File: src/rtl/pipe_pkg.sv
// Shared types and constants for the parametrised pipeline stage latch.
package pipe_pkg;

    // Buffer occupancy state; the encoding doubles as the occupancy count.
    typedef enum logic [1:0] {
        EMPTY = 2'd0,
        ONE   = 2'd1,
        TWO   = 2'd2
    } buf_state_e;

    // EX/MEM control bundle bit positions.
    localparam int CTRL_REGWRITE = 0;
    localparam int CTRL_MEMTOREG = 1;
    localparam int CTRL_MEMREAD  = 2;
    localparam int CTRL_MEMWRITE = 3;

    // EX/MEM bundle widths: 4 control bits; ALU result 32 + write data 32 + rd 5.
    localparam int CTRL_W_EXMEM = 4;
    localparam int DATA_W_EXMEM = 69;

endpackage

File: src/rtl/pipe_entry_reg.sv
// One buffered pipeline entry: a control register and a data register with
// load, control clear and data clear. Load takes priority over the clears.
module pipe_entry_reg #(
    parameter int CTRL_W = 4,
    parameter int DATA_W = 69
) (
    input  logic              clk_i,
    input  logic              rst_i,
    input  logic              load_i,
    input  logic              clr_ctrl_i,
    input  logic              clr_data_i,
    input  logic [CTRL_W-1:0] d_ctrl_i,
    input  logic [DATA_W-1:0] d_data_i,
    output logic [CTRL_W-1:0] q_ctrl_o,
    output logic [DATA_W-1:0] q_data_o
);

    // Entry storage; active-low synchronous reset clears both halves.
    always_ff @(posedge clk_i) begin
        if (!rst_i) begin
            q_ctrl_o <= '0;
            q_data_o <= '0;
        end else if (load_i) begin
            q_ctrl_o <= d_ctrl_i;
            q_data_o <= d_data_i;
        end else begin
            if (clr_ctrl_i) q_ctrl_o <= '0;
            if (clr_data_i) q_data_o <= '0;
        end
    end

endmodule

File: src/rtl/pipe_stage_buf.sv
// Pipeline stage latch with valid/ready handshake and a 2-entry skid buffer.
// in_ready_o depends only on registered state and local controls, never on
// out_ready_i, so backpressure does not form a combinational path upstream.
module pipe_stage_buf
    import pipe_pkg::*;
#(
    parameter int CTRL_W         = CTRL_W_EXMEM,
    parameter int DATA_W         = DATA_W_EXMEM,
    parameter bit FLUSH_CLR_DATA = 1'b0
) (
    input  logic              clk_i,
    input  logic              rst_i,
    input  logic              start_i,
    input  logic              flush_i,
    input  logic              in_valid_i,
    output logic              in_ready_o,
    input  logic [CTRL_W-1:0] in_ctrl_i,
    input  logic [DATA_W-1:0] in_data_i,
    output logic              out_valid_o,
    input  logic              out_ready_i,
    output logic [CTRL_W-1:0] out_ctrl_o,
    output logic [DATA_W-1:0] out_data_o,
    output logic [1:0]        count_o
);

    buf_state_e        state;
    logic              in_fire;
    logic              out_fire;
    logic              do_flush;
    logic              main_load;
    logic              main_clr_ctrl;
    logic              skid_load;
    logic              clr_data;
    logic [CTRL_W-1:0] main_ctrl;
    logic [DATA_W-1:0] main_data;
    logic [CTRL_W-1:0] skid_ctrl;
    logic [DATA_W-1:0] skid_data;
    logic [CTRL_W-1:0] main_d_ctrl;
    logic [DATA_W-1:0] main_d_data;

    assign in_ready_o  = start_i & rst_i & ~flush_i & (state != TWO);
    assign out_valid_o = start_i & (state != EMPTY);
    assign in_fire     = in_valid_i & in_ready_o;
    assign out_fire    = out_valid_o & out_ready_i;
    assign do_flush    = start_i & flush_i;
    assign clr_data    = do_flush & FLUSH_CLR_DATA;

    // Main refills from the skid entry when draining TWO, otherwise from input.
    assign main_d_ctrl = (state == TWO) ? skid_ctrl : in_ctrl_i;
    assign main_d_data = (state == TWO) ? skid_data : in_data_i;

    assign main_load = ~do_flush &
                       (((state == EMPTY) & in_fire) |
                        ((state == ONE)   & in_fire & out_fire) |
                        ((state == TWO)   & out_fire));
    assign skid_load = ~do_flush & (state == ONE) & in_fire & ~out_fire;
    assign main_clr_ctrl = do_flush | ((state == ONE) & ~in_fire & out_fire);

    assign out_ctrl_o = out_valid_o ? main_ctrl : '0;
    assign out_data_o = main_data;
    assign count_o    = state;

    // Occupancy FSM: reset beats flush, flush beats handshakes, start_i low freezes.
    always_ff @(posedge clk_i) begin
        if (!rst_i) begin
            state <= EMPTY;
        end else if (do_flush) begin
            state <= EMPTY;
        end else if (start_i) begin
            case (state)
                EMPTY: if (in_fire) state <= ONE;
                ONE: begin
                    if (in_fire && !out_fire)      state <= TWO;
                    else if (!in_fire && out_fire) state <= EMPTY;
                end
                TWO:   if (out_fire) state <= ONE;
                default: state <= EMPTY;
            endcase
        end
    end

    pipe_entry_reg #(
        .CTRL_W (CTRL_W),
        .DATA_W (DATA_W)
    ) u_main (
        .clk_i      (clk_i),
        .rst_i      (rst_i),
        .load_i     (main_load),
        .clr_ctrl_i (main_clr_ctrl),
        .clr_data_i (clr_data),
        .d_ctrl_i   (main_d_ctrl),
        .d_data_i   (main_d_data),
        .q_ctrl_o   (main_ctrl),
        .q_data_o   (main_data)
    );

    pipe_entry_reg #(
        .CTRL_W (CTRL_W),
        .DATA_W (DATA_W)
    ) u_skid (
        .clk_i      (clk_i),
        .rst_i      (rst_i),
        .load_i     (skid_load),
        .clr_ctrl_i (do_flush),
        .clr_data_i (clr_data),
        .d_ctrl_i   (in_ctrl_i),
        .d_data_i   (in_data_i),
        .q_ctrl_o   (skid_ctrl),
        .q_data_o   (skid_data)
    );

endmodule
File: config.mk
export PLATFORM = asap7
export DESIGN_NAME = pipe_stage_buf
export DESIGN_NICKNAME = d
export VERILOG_FILES = /design/src/rtl/pipe_pkg.sv /design/src/rtl/pipe_entry_reg.sv /design/src/rtl/pipe_stage_buf.sv
export SDC_FILE = /design/constraint.sdc
export NUM_CORES = 1
export LEC_CHECK = 0
export BUFFER_PORTS_ARGS = -buffer_cell BUFx2_ASAP7_75t_R
export CAP_MARGIN = 10
export CORE_MARGIN = 1.5
export CORE_UTILIZATION = 28
export CORNER = TC
export CTS_CLUSTER_DIAMETER = 30
export DETAILED_ROUTE_END_ITERATION = 6
export HOLD_SLACK_MARGIN = 5.0
export PLACE_DENSITY = 0.58
export SLEW_MARGIN = 10
export SYNTH_ARGS = -nofsm -noshare
export SYNTH_HDL_FRONTEND = slang
export SYNTH_SLANG_ARGS = --single-unit
File: constraint.sdc
# times in ps, capacitances in fF
create_clock -name clk_i -period 380 [get_ports clk_i]
set_clock_uncertainty 10 [all_clocks]
set_input_delay 76 -clock clk_i [delete_from_list [all_inputs] [get_ports clk_i]]
set_output_delay 76 -clock clk_i [all_outputs]
set_load 1 [all_outputs]
==> results of run 1 <==
==> stage by stage <==
step                instance area (um^2)  utilization (%)  worst slack [ps]
global route                         132             32.7              5.64
finish                               132             32.7              23.3
CTS                                  130             32.4              1.00
floorplan                            114                -              67.7
global placement                     124             30.7              38.7
detailed placement                   124             30.7              35.8
==> cells in the final DEF, fill, tap and decap left out, types with 6 or more instances in the layout <==
cell type,instances
AO21x2,66
AO21x1,142
BUFx6f,6
AND3x1,8
OA21x2,14
BUFx10,21
OA211x2,208
BUFx2,172
DFFHQNx1,146
AND2x2,72
NOR2x1,12
BUFx3,14
INVx1,147
==> flip-flops by register name, summed over array words and instances (netlist names) <==
register         cells
u_main.q_data_o     69
count_o              2
u_skid.q_ctrl_o      4
u_main.q_ctrl_o      4
u_skid.q_data_o     69
==> worst max-delay path, cell delays in order, from the launching register on <==
cell and delay, ps:
DFFHQNx2 82, AND2x2 34, OR2x2 34, NOR2x1 14, BUFx2 21
==> kinds of logic (layout without fill, tap and decap cells) <==
family / count (synthesis) / count (layout) / synth area share [%]
AOI/OAI and AO/OA: 442 / 442 / 41.0
buffers and inverters: 253 / 374 / 13.0
DFF: 148 / 148 / 37.8
and+or+nand+nor: 104 / 104 / 8.20
==> report_power, final <==
part / switching [uW] / leakage, uW / total [uW] / internal (uW)
registers: 1.98 / 0.0326 / 473 / 471
clock network: 196 / 0.00980 / 540 / 344
logic: 48.6 / 0.0981 / 103 / 54.4
total: 247 / 0.140 / 1120 / 870
==> timing repair <==
item                                   CTS  global route
endpoints found under the hold margin    0            16
hold buffers                             0            16
setup buffers                            0             2
setup endpoints to repair                0             7
resized for setup                        0             2
==> per-layer routing <==
metal  up-vias  share of wire [%]  track usage, %
M1        3499                  -               -
M2        4956                 42            16.2
M3         514                 46            12.8
M4         116                7.9            2.37
M5           0                3.8            2.14
M6           0                  0               0
M7           -                  0               0
==> area by class of cell <==
type,instances,share of cell area (%)
Timing Repair Buffer,193,11.3
Inverter,149,4.98
Multi-Input combinational cell,546,42.7
Clock buffer,27,4.62
Sequential cell,148,32.8
Tap cell,148,3.28
Clock inverter,5,0.343
==> path summary, 6_finish.rpt <==
kind	from	endpoint	cells past startpoint
max	count_o[0]	out_ctrl_o[2]	4
min	in_data_i[57]	u_skid.q_data_o[57]	2
max reg2reg	count_o[0]	u_main.q_data_o[52]	5
min reg2reg	u_main.q_ctrl_o[1]	u_main.q_ctrl_o[1]	2
==> out/metrics.cfg, run 1 <==
[detailed_routing]
viasPerCell = 7.47
dr_wl_m4_um = 243
postRouteWirelength_um = 3090
drtIter0Drc = 207
dr_wl_m3_um = 1420
ant_nets = 0
via_count = 9085
drc = 0
wl_per_cell_um = 2.54
first_pass_iters = 2
drt-m2-wl_um = 1310

[layout]
diodes = 0
seqCellArea_um2 = 43.2
final_net_count = 1134
fill_cells = 1898
instances_no_fill = 1216
synthToLayoutAreaGrowth_pct = 15.3
drive_above_1_share_pct = 55.9
multiInputGateArea_um2 = 56.1

[critical_path]
reg2reg_slack_ps = 35
startpoint_type = flop
cp_max_fo = 8
end_kind = primary output
cp_data_arrival_time_ps = 271
worstSetupPathType = reg2out
required_ps = 294

[synth]
yosysMostFrequentCell = OA211x2
synth_area_leader_cell = DFFHQNx1
synth_flop_cell = DFFHQNx1
postSynthCellCount = 947
syn_nets = 1026
syn_area_per_cell_um2 = 0.121
synthesis.area_um2 = 114
synthTopCellsByCount = 208 x OA211x2, 148 x DFFHQNx1, 147 x INVx1
synth.distinct_cells = 27
synthTopCellsByArea = DFFHQNx1 38%, OA211x2 21%, AO21x1 11%, AO21x2 5.9%, BUFx2 5.9%
yosys_register_bits = 148
ys_warn_count = 1
synth_top_cell_area_share_pct = 37.8
postSynth.asyncResetShare_pct = 0
yosysSeqAreaShare_pct = 37.8

[global_route]
gr-total-overflow = 0
grt_start_max_net_pins = 122
grt_pass1_wl_um = 4630
grt.total_usage_pct = 6.83
grt_pass1_vias = 8237

[sta]
layout_min_cycle_time_ps = 357
min_period_over_period_pct = 93.9
tightest_slew_ps = 259
slew_viol_final = 0
hold_viol_final = 0
rsz0062_at_grt = no
fmax_mhz = 2800
holdWs_ps = 12.4
finalSetupViolations = 0
tns_ps = 0
slew_headroom_pct = 18.9

[clocking]
cts.clk_slew.worst_paths_ps = 18
root_buffer = BUFx4
htree_levels = 4
cts_tree = done
cts-buffers-inserted = 17
clock_latency_ps = 87
cts_max_path_buffers = 2
cts.sinks = 148

[floorplanning]
core-area_um2 = 402
rows = 74
die_h_um = 23.2
die_w_um = 23.2
pin_count = 156
dieArea_um2 = 538
start_util_pct = 28.4

[placed_design]
numPortBuffers = 155
detailed_place_hpwl_um = 1850
place_congestion = 0.532
placed_cells = 1166

[status]
status = finished clean

[hold_path]
hold_class = in2reg

[power_and_ir_drop]
p_leak_uw = 0.140
finalPower_uw = 1120
powerDensity_mw_per_mm2 = 8480
vdd_drop_max_mv = 3.29

[run]
drv_cap = 0

No activity file was read; power rests on OpenSTA's default activity.
==> run 2: changes to the inputs <==
--- a/config.mk
+++ b/config.mk
@@ -10,10 +10,11 @@
 export CORE_MARGIN = 1.5
 export CORE_UTILIZATION = 28
 export CORNER = TC
+export CTS_BUF_LIST = BUFx4_ASAP7_75t_R BUFx8_ASAP7_75t_R BUFx16f_ASAP7_75t_R
 export CTS_CLUSTER_DIAMETER = 30
 export DETAILED_ROUTE_END_ITERATION = 6
 export HOLD_SLACK_MARGIN = 5.0
-export PLACE_DENSITY = 0.58
+export PLACE_DENSITY = 0.6
 export SLEW_MARGIN = 10
 export SYNTH_ARGS = -nofsm -noshare
 export SYNTH_HDL_FRONTEND = slang
==> constraint.sdc (replaced) <==
# times in ps, capacitances in fF
create_clock -name clk_i -period 310 [get_ports clk_i]
set_clock_uncertainty 10 [all_clocks]
set_input_delay 62 -clock clk_i [delete_from_list [all_inputs] [get_ports clk_i]]
set_output_delay 62 -clock clk_i [all_outputs]
set_load 1 [all_outputs]
==> run 2 against run 1 <==
The run now ends with negative setup slack unresolved. Worst setup slack got worse by 56 ps. Sequential share of layout area decreased by 5.4 points. Routed wire length increased by 17%. First-iteration DRC count increased by 28%. Critical endpoint is now out_ctrl_o[1].
==> out/metrics.cfg, run 2 (synthesis results as in run 1) <==
[detailed_routing]
via_count = 10400
first_pass_iters = 4
viasPerCell = 7.12
ant_nets = 0
drc = 0
wl_per_cell_um = 2.47
postRouteWirelength_um = 3600
drtIter0Drc = 264

[sta]
slew_headroom_pct = 12.2
tightest_slew_ps = 281
rsz0062_at_grt = yes
fin_ws_ps = -32.9
slew_viol_final = 0
finalSetupViolations = 83
layout_min_cycle_time_ps = 343
hold_viol_final = 0
fmax_mhz = 2920
min_period_over_period_pct = 111

[floorplanning]
rows = 74
die_h_um = 23.2
start_util_pct = 28.4
pin_count = 156
core-area_um2 = 402
die_w_um = 23.2
dieArea_um2 = 538

[placed_design]
place_congestion = 0.534
dp_slack_ps = 2.98
detailed_place_hpwl_um = 1880
numPortBuffers = 155
placed_cells = 1177

[layout]
instances_no_fill = 1461
final_net_count = 1380
multiInputGateArea_um2 = 56.5
diodes = 0
final_common_cell = BUFx2
fill_cells = 1878
seqCellArea_um2 = 43.2
final_core_utilization_pct = 39.1
drive_above_1_share_pct = 64.4
final_cell_mix = 339 x BUFx2, 208 x OA211x2, 147 x INVx1, 147 x DFFHQNx1, 142 x AO21x1
synthToLayoutAreaGrowth_pct = 37.9
reg_top3 = u_main.q_data_o x69, u_skid.q_data_o x69

[global_route]
m4_usage_pct = 2.27
top_usage_layer = M2
grt.m2_usage_pct = 16.3
grt_pass1_vias = 9157
grt_pass1_wl_um = 4990
grt.total_usage_pct = 7.36
grt_use_m3_pct = 14.9
grt_start_max_net_pins = 129
gr-total-overflow = 0

[critical_path]
slowest_delay_ps = 53
crit_chain = BUFx3, AND2x4, OR2x6, NOR2x1, BUFx3
end_kind = primary output
cp_max_fo = 5
cp_data_arrival_time_ps = 271
worstSetupPathType = reg2out
startpoint_type = flop
required_ps = 238
cp_common_cell = BUFx3
worst_path_max_delay_cell = DFFHQNx1

[power_and_ir_drop]
p_leak_uw = 0.187
powerDensity_mw_per_mm2 = 9260
vdd_drop_max_mv = 3.86

[clocking]
cts-buffers-inserted = 17
cts.clk_slew.worst_paths_ps = 15
root_buffer = BUFx4
cts.sinks = 148
cts_max_path_buffers = 2
htree_levels = 4
cts_tree = done
clock_latency_ps = 110

[run]
drv_cap = 0

[hold_path]
hold_class = in2reg

[status]
status = complete, but fails checks
violations = negative setup slack

==> run 2: cell types whose count changed in the layout (fill, tap and decap cells not counted), sizes merged <==
cell | before | now
INV | 154 | 157
BUF | 220 | 462
==> run 2: area by class of cell <==
class                      instances  share of cell area [%]
multi-input combinational        546                    35.9
sequential                       148                    27.4
timing repair buffer             439                    25.4
clock inverter                     8                   0.389
tap                              148                    2.74
inverter                         149                    4.19
clock buffer                      23                    3.90
==> run 2: worst max-delay path: cells and delay by family, from the launching register on <==
family                 cells  cell delay (ps)
buffers and inverters      2               43
and+or+nand+nor            3               63
DFF                        1               53
==> run 2: worst paths after layout <==
path / start / endpoint / slack (ps) / cells past startpoint
worst min-delay path: in_data_i[22] / u_skid.q_data_o[22] / 12 / 4
worst max-delay path: count_o[1] / out_ctrl_o[1] / -33 / 5
worst min register to register: u_main.q_ctrl_o[2] / u_main.q_ctrl_o[2] / 66 / 2
worst max register to register: count_o[1] / u_main.q_data_o[27] / -28 / 10
==> run 2: where the power goes <==
part / switching, uW / internal [uW] / total [uW]
Clock: 261 / 431 / 691
Combinational: 75.4 / 110 / 185
Sequential: 2.21 / 579 / 582
Total: 338 / 1120 / 1460
==> run 2: routing by layer <==
metal / wire, um / share of wire [%]
M2: 1390 / 39
M3: 1770 / 49
M4: 306 / 8.5
M5: 135 / 3.7
M6: 0 / 0
M7: 0 / 0
==> run 2: stage by stage <==
stage | power (uW) | hold WS [ps] | cell area (um^2) | setup TNS [ps]
after global routing | 1490 | 5.12 | 157 | -2461
after detailed placement | 726 | 64.9 | 126 | 0
final | 1460 | 11.8 | 157 | -1742
after floorplan | 688 | 62.8 | 114 | 0
after global placement | 725 | 64.6 | 126 | 0
after CTS | 1450 | 5.14 | 148 | -352
==> run 2: repair_timing <==
action / in CTS / in global routing
pin swaps: 9 / 7
setup buffers: 13 / 22
hold buffers: 176 / 16
cloned: 2 / 25
endpoints found under the setup margin: 8 / 121
hold endpoints to repair: 84 / 16
gates resized for setup: 26 / 91
==> run 3: changes to the inputs <==
--- a/config.mk
+++ b/config.mk
@@ -15,6 +15,7 @@
 export DETAILED_ROUTE_END_ITERATION = 6
 export HOLD_SLACK_MARGIN = 5.0
 export PLACE_DENSITY = 0.6
+export SKIP_LAST_GASP = 1
 export SLEW_MARGIN = 10
 export SYNTH_ARGS = -nofsm -noshare
 export SYNTH_HDL_FRONTEND = slang
==> run 3 against run 2 <==
The flow still finishes with violations (negative setup slack). Flip-flop and latch count unchanged. Register-to-register slack worse by 13 ps. Sequential power hardly changed.
==> out/metrics.cfg, run 3 (synthesis results as in run 1) <==
[status]
status = complete, but fails checks
violations = negative setup slack

[detailed_routing]
ant_nets = 0
postRouteWirelength_um = 3530
via_count = 10300
drtIter0Drc = 238
drc = 0
viasPerCell = 7.09
first_pass_iters = 4
wl_per_cell_um = 2.44

[placed_design]
numPortBuffers = 155
placed_cells = 1177
dp_slack_ps = 2.98
detailed_place_hpwl_um = 1880
place_congestion = 0.534

[sta]
min_period_over_period_pct = 113
fin_ws_ps = -40.4
rsz0062_at_grt = yes
slew_headroom_pct = 4.71
layout_min_cycle_time_ps = 350
fmax_mhz = 2850
slew_viol_final = 0
finalSetupViolations = 81
tightest_slew_ps = 305
hold_viol_final = 0

[layout]
fill_cells = 1876
final_net_count = 1370
diodes = 0
instances_no_fill = 1451
synthToLayoutAreaGrowth_pct = 36.5
final_common_cell = BUFx2
drive_above_1_share_pct = 64.1
final_cell_mix = 339 x BUFx2, 208 x OA211x2, 147 x INVx1, 147 x DFFHQNx1, 142 x AO21x1
reg_top3 = u_main.q_data_o x69, u_skid.q_data_o x69

[critical_path]
cp_max_fo = 5
cp_data_arrival_time_ps = 443
required_ps = 402
crit_end = u_main.q_data_o[47]
reg2reg_depth = 11
end_kind = flop
startpoint_type = flop
reg2reg_slack_ps = -40
worstSetupPathType = reg2reg
startpoint = count_o[1]
worstReg2RegStart = count_o[1]
r2r-end = u_main.q_data_o[47]

[clocking]
cts-buffers-inserted = 17
cts.clk_slew.worst_paths_ps = 15
clock_latency_ps = 110
htree_levels = 4
cts.sinks = 148
root_buffer = BUFx4
cts_max_path_buffers = 2
cts_tree = done

[run]
drv_cap = 0

[power_and_ir_drop]
p_leak_uw = 0.182
powerDensity_mw_per_mm2 = 9350
vdd_drop_max_mv = 3.86
finalPower_uw = 1460

[floorplanning]
pin_count = 156
die_h_um = 23.2
start_util_pct = 28.4
die_w_um = 23.2
rows = 74
dieArea_um2 = 538
core-area_um2 = 402

[global_route]
grt_pass1_vias = 9159
grt_start_max_net_pins = 129
gr-total-overflow = 0
grt.total_usage_pct = 7.36
grt_pass1_wl_um = 4990

[hold_path]
hold_class = in2reg

-- run 3: final cells by class --
class	count	area (um^2)	share of cell area [%]
sequential	148	43.2	27.7
tap	148	4.32	2.77
multi-input combinational	546	56.5	36.3
timing repair buffer	429	38.4	24.7
inverter	149	6.59	4.23
clock buffer	23	6.14	3.94
clock inverter	8	0.612	0.393
-- run 3: worst min path at each step --
stage,from,to,slack (ps),cells after the start
floorplan,u_skid.q_ctrl_o[0],u_skid.q_ctrl_o[0],63,2
finish,in_data_i[22],u_skid.q_data_o[22],11,4
detailed placement,u_main.q_ctrl_o[3],u_main.q_ctrl_o[3],65,2
CTS,in_data_i[59],u_skid.q_data_o[59],5,4
global route,in_data_i[22],u_skid.q_data_o[22],5,4
global placement,u_main.q_ctrl_o[1],u_main.q_ctrl_o[1],65,2
-- run 3: stage by stage --
step	setup TNS, ps	area [um^2]	hold slack [ps]	utilization, %
global route	-2606	156	5.12	38.7
detailed placement	0	126	64.9	31.2
floorplan	0	114	62.8	-
CTS	-698	147	5.14	36.6
finish	-1977	156	11.0	38.7
global placement	0	126	64.6	31.2
-- run 3: critical path, stage by stage, from the launching register on --
cell and delay, ps:
DFFHQNx1 54, BUFx3 23, INVx3 10, BUFx6f 20, BUFx6f 17, OR5x2 63
BUFx6f 27, BUFx6f 20, BUFx6f 18, BUFx6f 18, OA211x2 31, AO21x2 26
-- run 3: timing repair --
item / 4_1_cts / 5_1_grt
hold buffers: 176 / 16
setup endpoints to repair: 8 / 126
setup buffers: 13 / 16
pin swaps: 2 / 7
resized for setup: 21 / 84
endpoints found under the hold margin: 84 / 16
gates cloned: 2 / 20
-- run 3: routing by layer --
layer,track usage (%),vias up,wire length (um),share of wire (%)
M7,0,-,0,0
M3,14.8,649,1730,49
M2,16.3,5548,1360,39
M4,2.27,125,307,8.7
M6,0,0,0,0
M1,-,3970,-,-
M5,2.40,0,132,3.7
-- run 3: where the power goes --
group	switching [uW]	total, uW	internal, uW
clock network	260	691	431
logic	75.2	185	109
registers	2.21	582	579
